`config.mk`:
```
export PLATFORM = asap7
export DESIGN_NAME = bshift_ctrl
export DESIGN_NICKNAME = d
export VERILOG_FILES = /design/src/rtl/bshift_ctrl.sv
export SDC_FILE = /design/constraint.sdc
export NUM_CORES = 1
export LEC_CHECK = 0
export ABC_AREA = 1
export BUFFER_PORTS_ARGS = -buffer_cell BUFx2_ASAP7_75t_R
export CAP_MARGIN = 20
export CELL_PAD_IN_SITES_DETAIL_PLACEMENT = 0
export CELL_PAD_IN_SITES_GLOBAL_PLACEMENT = 1
export CORE_UTILIZATION = 38
export CORNER = BC
export CTS_CLUSTER_SIZE = 10
export DETAILED_ROUTE_END_ITERATION = 12
export GPL_ROUTABILITY_DRIVEN = 0
export PLACE_DENSITY_LB_ADDON = 0.1
export SLEW_MARGIN = 20
export SYNTH_ARGS = -nofsm -noshare
export SYNTH_HDL_FRONTEND = slang
export SYNTH_SLANG_ARGS = --single-unit
```
`constraint.sdc`:
```
# times in ps, capacitances in fF
create_clock -name clk -period 150 [get_ports clk]
set_input_delay 15 -clock clk [delete_from_list [all_inputs] [get_ports clk]]
set_output_delay 15 -clock clk [all_outputs]
set_load 1 [all_outputs]
```
`src/rtl/bshift_ctrl.sv`:
```
// bshift_ctrl: sequencing stage wrapped around a 4-bit rotate-right barrel
// shifter. It accepts a rotate command, drives the shifter for one or more
// passes, waits a settle window per pass, and returns the final word.
//
// Handshake rule (both ports): a transfer happens on a rising clk edge where
// valid and ready are both high. A producer holds valid and its payload
// stable until that edge. in_ready and out_valid are decoded from registered
// state only, so neither depends combinationally on the other side's signal.
module bshift_ctrl #(
    parameter int SETTLE_CYCLES = 5,
    parameter int CNT_W         = 4
) (
    input  logic             clk,
    input  logic             rst,
    input  logic             in_valid,
    output logic             in_ready,
    input  logic [3:0]       in_data,
    input  logic [1:0]       in_amt,
    input  logic [CNT_W-1:0] in_cnt,
    output logic [3:0]       sh_a,
    output logic             sh_s1,
    output logic             sh_s0,
    input  logic [3:0]       sh_o,
    output logic             out_valid,
    input  logic             out_ready,
    output logic [3:0]       out_data,
    output logic             busy,
    output logic [1:0]       state_dbg
);

    // Settle counter is one bit wider than strictly needed so that the
    // terminal value SETTLE_CYCLES-1 always fits and the count never wraps.
    localparam int            CW   = $clog2(SETTLE_CYCLES) + 1;
    localparam logic [CW-1:0] LAST = CW'(SETTLE_CYCLES - 1);

    typedef enum logic [1:0] {
        IDLE = 2'd0,
        WAIT = 2'd1,
        DONE = 2'd2
    } state_t;

    state_t           state;
    state_t           state_nxt;
    logic [3:0]       work;
    logic [1:0]       amt;
    logic [CNT_W-1:0] passes;
    logic [CW-1:0]    cnt;
    logic             settled;

    // A pass ends on the edge where the shifter inputs have been stable
    // for SETTLE_CYCLES cycles.
    assign settled = (state == WAIT) && (cnt == LAST);

    // State register.
    always_ff @(posedge clk) begin
        if (rst) begin
            state <= IDLE;
        end else begin
            state <= state_nxt;
        end
    end

    // Next-state decode.
    always_comb begin
        state_nxt = state;
        unique case (state)
            IDLE: begin
                if (in_valid) begin
                    state_nxt = (in_cnt == '0) ? DONE : WAIT;
                end
            end
            WAIT: begin
                if (settled && (passes == CNT_W'(1))) begin
                    state_nxt = DONE;
                end
            end
            DONE: begin
                if (out_ready) begin
                    state_nxt = IDLE;
                end
            end
            default: state_nxt = IDLE;
        endcase
    end

    // Datapath: command latch, settle counter, per-pass feedback, result.
    always_ff @(posedge clk) begin
        if (rst) begin
            work     <= '0;
            amt      <= '0;
            passes   <= '0;
            cnt      <= '0;
            out_data <= '0;
        end else begin
            unique case (state)
                IDLE: begin
                    if (in_valid) begin
                        work   <= in_data;
                        amt    <= in_amt;
                        passes <= in_cnt;
                        cnt    <= '0;
                        // Zero passes bypasses the shifter entirely.
                        if (in_cnt == '0) begin
                            out_data <= in_data;
                        end
                    end
                end
                WAIT: begin
                    if (cnt == LAST) begin
                        work   <= sh_o;
                        passes <= passes - CNT_W'(1);
                        cnt    <= '0;
                        if (passes == CNT_W'(1)) begin
                            out_data <= sh_o;
                        end
                    end else begin
                        cnt <= cnt + CW'(1);
                    end
                end
                DONE: begin
                    // Result held until the consumer takes it.
                end
                default: begin
                    cnt <= '0;
                end
            endcase
        end
    end

    // Outputs are pure decodes of registered state, so the shifter inputs
    // cannot move inside a settle window.
    always_comb begin
        in_ready  = (state == IDLE);
        busy      = (state != IDLE);
        out_valid = (state == DONE);
        sh_a      = work;
        sh_s1     = (state == WAIT) ? amt[1] : 1'b0;
        sh_s0     = (state == WAIT) ? amt[0] : 1'b0;
        state_dbg = state;
    end

endmodule

```
==> results of run 1 <==
power groups by stage:
stage               combinational, mW  clock, mW  sequential (mW)
floorplan                       0.205          0            0.256
global placement                0.270          0            0.256
detailed placement              0.272          0            0.256
CTS                             0.323      0.106            0.247
global route                    0.359      0.109            0.250
finish                          0.344      0.103            0.248
metal layers:
layer  GRT usage (%)  wire [um]  up-vias
M7                 0          0        -
M5              2.07         20        0
M1                 -          -      616
M2              12.5        146      747
M6                 0          0        0
M3              13.2        184       64
M4              2.29         27       22
layout make-up:
| cell class | instances | area (sq um) | share of cell area [%] |
|---|---|---|---|
| flip-flops and latches | 20 | 5.85 | 21.6 |
| clock buffers | 3 | 0.219 | 0.807 |
| inverters | 28 | 1.40 | 5.16 |
| clock inverters | 1 | 0.0729 | 0.269 |
| repair buffers | 65 | 6.18 | 22.8 |
| well taps | 50 | 1.46 | 5.38 |
| multi-input cells | 101 | 11.9 | 44.0 |
how the worst min path moves through the flow:
| stage | to | slack [ps] | cells past startpoint |
|---|---|---|---|
| 2_1_floorplan | cnt[0] | 20 | 2 |
| 5_1_grt | passes[1] | 4 | 3 |
| 4_1_cts | passes[1] | 3 | 3 |
| 3_5_place_dp | passes[1] | 32 | 2 |
| 6_report | passes[1] | 4 | 3 |
| 3_3_place_gp | passes[1] | 32 | 2 |
cells in the mapped netlist, types with 3 or more instances:
cell type   n  area, sq um
INVx1      25         1.09
DFFHQNx1   20         5.83
NAND2x1    19         1.66
AOI21x1    17         1.98
OAI21x1    17         1.98
NOR2x1     16         1.40
AO21x1      7        0.612
AND2x2      4        0.350
BUFx6f      4        0.583
NAND3x1     4        0.642
OA21x2      4        0.408
AND3x1      3        0.262
AOI211x1    3        0.525
placed cells by master, fill, tap and decap left out, drive strengths merged:
cell type | synthesis | layout
BUF | 6 | 68
INV | 28 | 29
NAND2 | 21 | 21
DFFHQN | 20 | 20
AOI21 | 17 | 17
OAI21 | 17 | 17
NOR2 | 16 | 16
AO21 | 7 | 7
AND2 | 5 | 5
OA21 | 4 | 4
NAND3 | 4 | 4
AND3 | 3 | 3
AOI211 | 3 | 3
OA211 | 2 | 2
XOR2 | 1 | 1
NOR3 | 1 | 1
stage by stage:
step / hold slack [ps] / total power, mW / util [%] / cells
final: 3.51 / 0.696 / 57.6 / 268
after CTS: 2.74 / 0.676 / 55.6 / 269
after floorplan: 19.8 / 0.461 / - / 155
after detailed placement: 32.4 / 0.527 / 50.5 / 250
after global placement: 32.4 / 0.525 / 50.5 / 250
after global routing: 4.03 / 0.717 / 57.6 / 268
cell families (layout without fill, tap and decap cells):
kind of cell    after synthesis  count (layout)  share of synthesized area (%)
xor+xnor                      1               1                          0.854
flops                        20              20                           31.1
compound gates               50              50                           30.6
simple gates                 50              50                           26.2
buf+inv                      34              97                           11.3
sequential cells by signal, indices dropped and copies added, names as in the netlist:
name,cells
passes,4
state_dbg,2
out_data,4
amt,2
cnt,4
sh_a,4
worst min-delay path, cell delays in order:
cell and delay (ps):
BUFx2 10, BUFx2 19, AOI21x1 8
repair_timing:
item,in CTS,in global routing
gates cloned,1,0
endpoints found under the setup margin,11,26
hold buffers,4,0
hold endpoints to repair,7,0
pin swaps,7,10
gates resized for setup,26,17
setup buffers,10,0
==> impl_metrics.tcl, run 1 <==
set metrics [dict create \
    outcome "complete, but fails checks" \
    violations "setup timing" \
    yosys_warnings 1 \
    startpoint "state_dbg[0]" \
    crit_fanout 2 \
    slew_viol_final 0 \
    fin_crit_sh_pct 111 \
    die_x_um 9.03 \
    drc_errors 0 \
    timing.clock.skew_ps 4.11 \
    dpl_worst_slack_ps -2.78 \
    pwr-share-clk_pct 14.9 \
    areaGrowthSynthToFinish_pct 44.3 \
    path_common_cell "BUFx6f" \
    clockBufferDepth 2 \
    place_area_sq_um 23.8 \
    avgSynthCellArea_sq_um 0.121 \
    internal-power_uw 428 \
    cp.required_ps 135 \
    critPathLaunchType "flip-flop" \
    cp-end-kind "output port" \
    cts_tree "built" \
    maxSlewHeadroom_pct 86.5 \
    rr_endpoint "passes[0]" \
    finalSetupTns_ps -194 \
    r2r-start "state_dbg[0]" \
    worstHoldPathType "in -> reg" \
    drive_gt1_share_pct 47.2 \
    ys_async_sr_fraction_pct 0 \
    cp_num_cells 5 \
    synth_ff_type "DFFHQNx1" \
    dp_hpwl_um 308 \
    drt_iter0_markers 2 \
    coreArea_sq_um 47.0 \
    wire_per_inst_um 1.41 \
    clockRootBuffer "BUFx2" \
    r2r_cells 8 \
    path_clk_slew_ps 30 \
    drv_cap 0 \
    dieArea_sq_um 81.5 \
    rows 25 \
    power_density_nw_per_um2 25700 \
    p_comb_share_pct 49.5 \
    p_seq_share_pct 35.7 \
    path_class "reg -> out" \
    holdCritStartpoint "rst" \
    cts_inserted_buffers 3 \
    ys_seq_area_share_pct 31.1 \
    grt_pass1_wl_um 635 \
    cp.arrival_ps 151 \
    overflow 0 \
    viasPerCell 5.41 \
    grtUsageTotal_pct 6.21 \
    drt_pass1_iterations 2 \
    r2r_slack_ps -15 \
    num-nets-final 237 \
    postSynthNetCount 173 \
    p_sw_uw 268 \
    drt-total-wl_um 378 \
    cpMaxStageDelayCell "DFFHQNx2" \
    drt.antenna.violating_nets 0 \
    clock_latency_ps 37 \
    synthesis.area_sq_um 18.8 \
    fillers 272 \
    fp.dieH_um 9.03 \
    via_count 1449 \
    start_util_pct 39.9 \
    worst_slack_ps -15.9 \
    path_cells "BUFx3, AND2x4, BUFx6f, INVx4, BUFx6f" \
    fmax_mhz 6030 \
    cpPeakStageDelay_ps 53 \
    finalSetupViolations 23 \
    p_leak_nw 17.6 \
    final_hold_viol_count 0 \
    io_buffers 32 \
    rsz0062_at_grt "yes" \
    ys_seq_elements 20 \
    postLayoutCellArea_sq_um 27.1 \
    io_pins 33 \
    path_delay_family "flip-flops" \
    grt_max_degree 13 \
    grt_pass1_vias 1508 \
    cts_num_sinks 20 \
    period_needed_ps 166 \
    ys_types 22 \
    critPathBufInv 4 \
    htree_levels 1 \
    antennaDiodeCount 0 \
    worst_pin_slew_ps 43.2 \
    switching_share_pct 38.4 \
    cp-endpoint "busy" \
    ir_drop_v 0.00697 \
    synthCells 155 \
]
No activity file was read; power rests on OpenSTA's default activity.
==> run 2: changes to the inputs <==
CELL_PAD_IN_SITES_DETAIL_PLACEMENT = unset   (was 0)
CELL_PAD_IN_SITES_GLOBAL_PLACEMENT = unset   (was 1)
CORE_UTILIZATION = 45   (was 38)
==> impl_metrics.tcl, run 2 (synthesis results as in run 1) <==
set metrics [dict create \
    outcome "complete, but fails checks" \
    violations "setup timing" \
    start_util_pct 47.1 \
    drv_cap 0 \
    fmax_mhz 6070 \
    drt.antenna.violating_nets 0 \
    p_leak_nw 17.2 \
    cts_num_sinks 20 \
    mostFrequentLayoutCell "BUFx2" \
    areaGrowthSynthToFinish_pct 40.5 \
    via_count 1443 \
    r2r-start "state_dbg[1]" \
    cpMaxStageDelayCell "DFFHQNx2" \
    drt_iter0_markers 1 \
    pwr-share-clk_pct 14.8 \
    rsz0062_at_grt "yes" \
    holdCritStartpoint "rst" \
    cts_inserted_buffers 3 \
    final_hold_viol_count 0 \
    finalSetupTns_ps -219 \
    htree_levels 1 \
    fin_crit_sh_pct 110 \
    p_comb_share_pct 48.5 \
    num-nets-final 237 \
    viasPerCell 5.47 \
    cp.arrival_ps 150 \
    drc_errors 0 \
    path_cells "BUFx3, AND2x4, BUFx6f, INVx4, BUFx6f" \
    path_delay_family "flip-flops" \
    antennaDiodeCount 0 \
    startpoint "state_dbg[0]" \
    ir_drop_v 0.00798 \
    drt-total-wl_um 360 \
    io_pins 33 \
    finalSetupViolations 24 \
    period_needed_ps 165 \
    grtUsageTotal_pct 6.81 \
    rows 23 \
    clockBufferDepth 2 \
    p_total_uw 676 \
    crit_fanout 2 \
    internal-power_uw 427 \
    worst_slack_ps -14.6 \
    dpl_worst_slack_ps -3.50 \
    slew_viol_final 0 \
    coreArea_sq_um 39.9 \
    path_clk_slew_ps 27 \
    cp.required_ps 135 \
    cts_tree "built" \
    critPathLaunchType "flip-flop" \
    wire_per_inst_um 1.36 \
    cp-end-kind "output port" \
    path_common_cell "BUFx6f" \
    p_seq_share_pct 36.7 \
    clock_latency_ps 35 \
    worstHoldPathType "in -> reg" \
    cpPeakStageDelay_ps 52 \
    grt_max_degree 12 \
    maxSlewHeadroom_pct 88.6 \
    die_x_um 8.46 \
    drive_gt1_share_pct 43.6 \
    fp.dieH_um 8.46 \
    overflow 0 \
    switching_share_pct 36.8 \
    drt_pass1_iterations 2 \
    p_sw_uw 249 \
    grt_pass1_wl_um 617 \
    path_class "reg -> out" \
    clockRootBuffer "BUFx2" \
    io_buffers 32 \
    final_cell_mix "34 x BUFx2, 23 x INVx1, 19 x DFFHQNx1, 18 x NAND2x1, 18 x BUFx3" \
    timing.clock.skew_ps 3.35 \
    grt_pass1_vias 1507 \
    worst_pin_slew_ps 36.4 \
    dp_hpwl_um 294 \
    critPathBufInv 4 \
    power_density_nw_per_um2 25600 \
    dieArea_sq_um 71.6 \
]
[run 2: metrics by stage]
step	instances	hold WS, ps	utilization [%]	area [sq um]
6_report	264	4.04	66.1	26.4
3_3_place_gp	248	33.7	60.0	23.9
2_1_floorplan	155	19.8	-	19.0
3_5_place_dp	248	34.7	60.0	23.9
4_1_cts	264	3.91	65.4	26.1
5_1_grt	264	5.37	66.1	26.4
[run 2: power groups by stage]
stage	Combinational, mW	Sequential, mW	Clock (mW)
finish	0.328	0.248	0.0999
floorplan	0.205	0.256	0
global route	0.342	0.250	0.104
global placement	0.274	0.255	0
detailed placement	0.276	0.256	0
CTS	0.321	0.248	0.101
[run 2: path summary, 6_finish.rpt]
check	slack (ps)	end	depth (start not counted)
worst max register to register	-14	sh_a[3]	8
worst min register to register	37	sh_a[2]	1
worst max-delay path	-15	busy	5
worst min-delay path	4	state_dbg[1]	3
[run 2: layout make-up]
cell class | instances | area (sq um)
repair buffers | 65 | 6.24
well taps | 46 | 1.34
multi-input cells | 101 | 11.2
inverters | 28 | 1.41
fillers | 236 | 13.5
clock buffers | 4 | 0.292
flip-flops and latches | 20 | 5.85
[run 2: what timing repair did]
item	in CTS	in global routing
hold endpoints to repair	8	0
pin swaps	11	6
hold buffers	4	0
resized for setup	25	6
setup buffers	8	0
setup endpoints to repair	16	24
[run 2: metal layers]
metal / vias to the layer above / wire, um / GRT usage (%)
M7: - / 0 / 0
M6: 0 / 0 / 0
M5: 0 / 21 / 3.09
M4: 22 / 25 / 2.04
M3: 63 / 168 / 13.4
M2: 740 / 145 / 14.8
M1: 618 / - / -
[run 2: worst min-delay path, cell delays in order]
cell and delay (ps):
BUFx2 13, BUFx3 17, AOI21x1 7
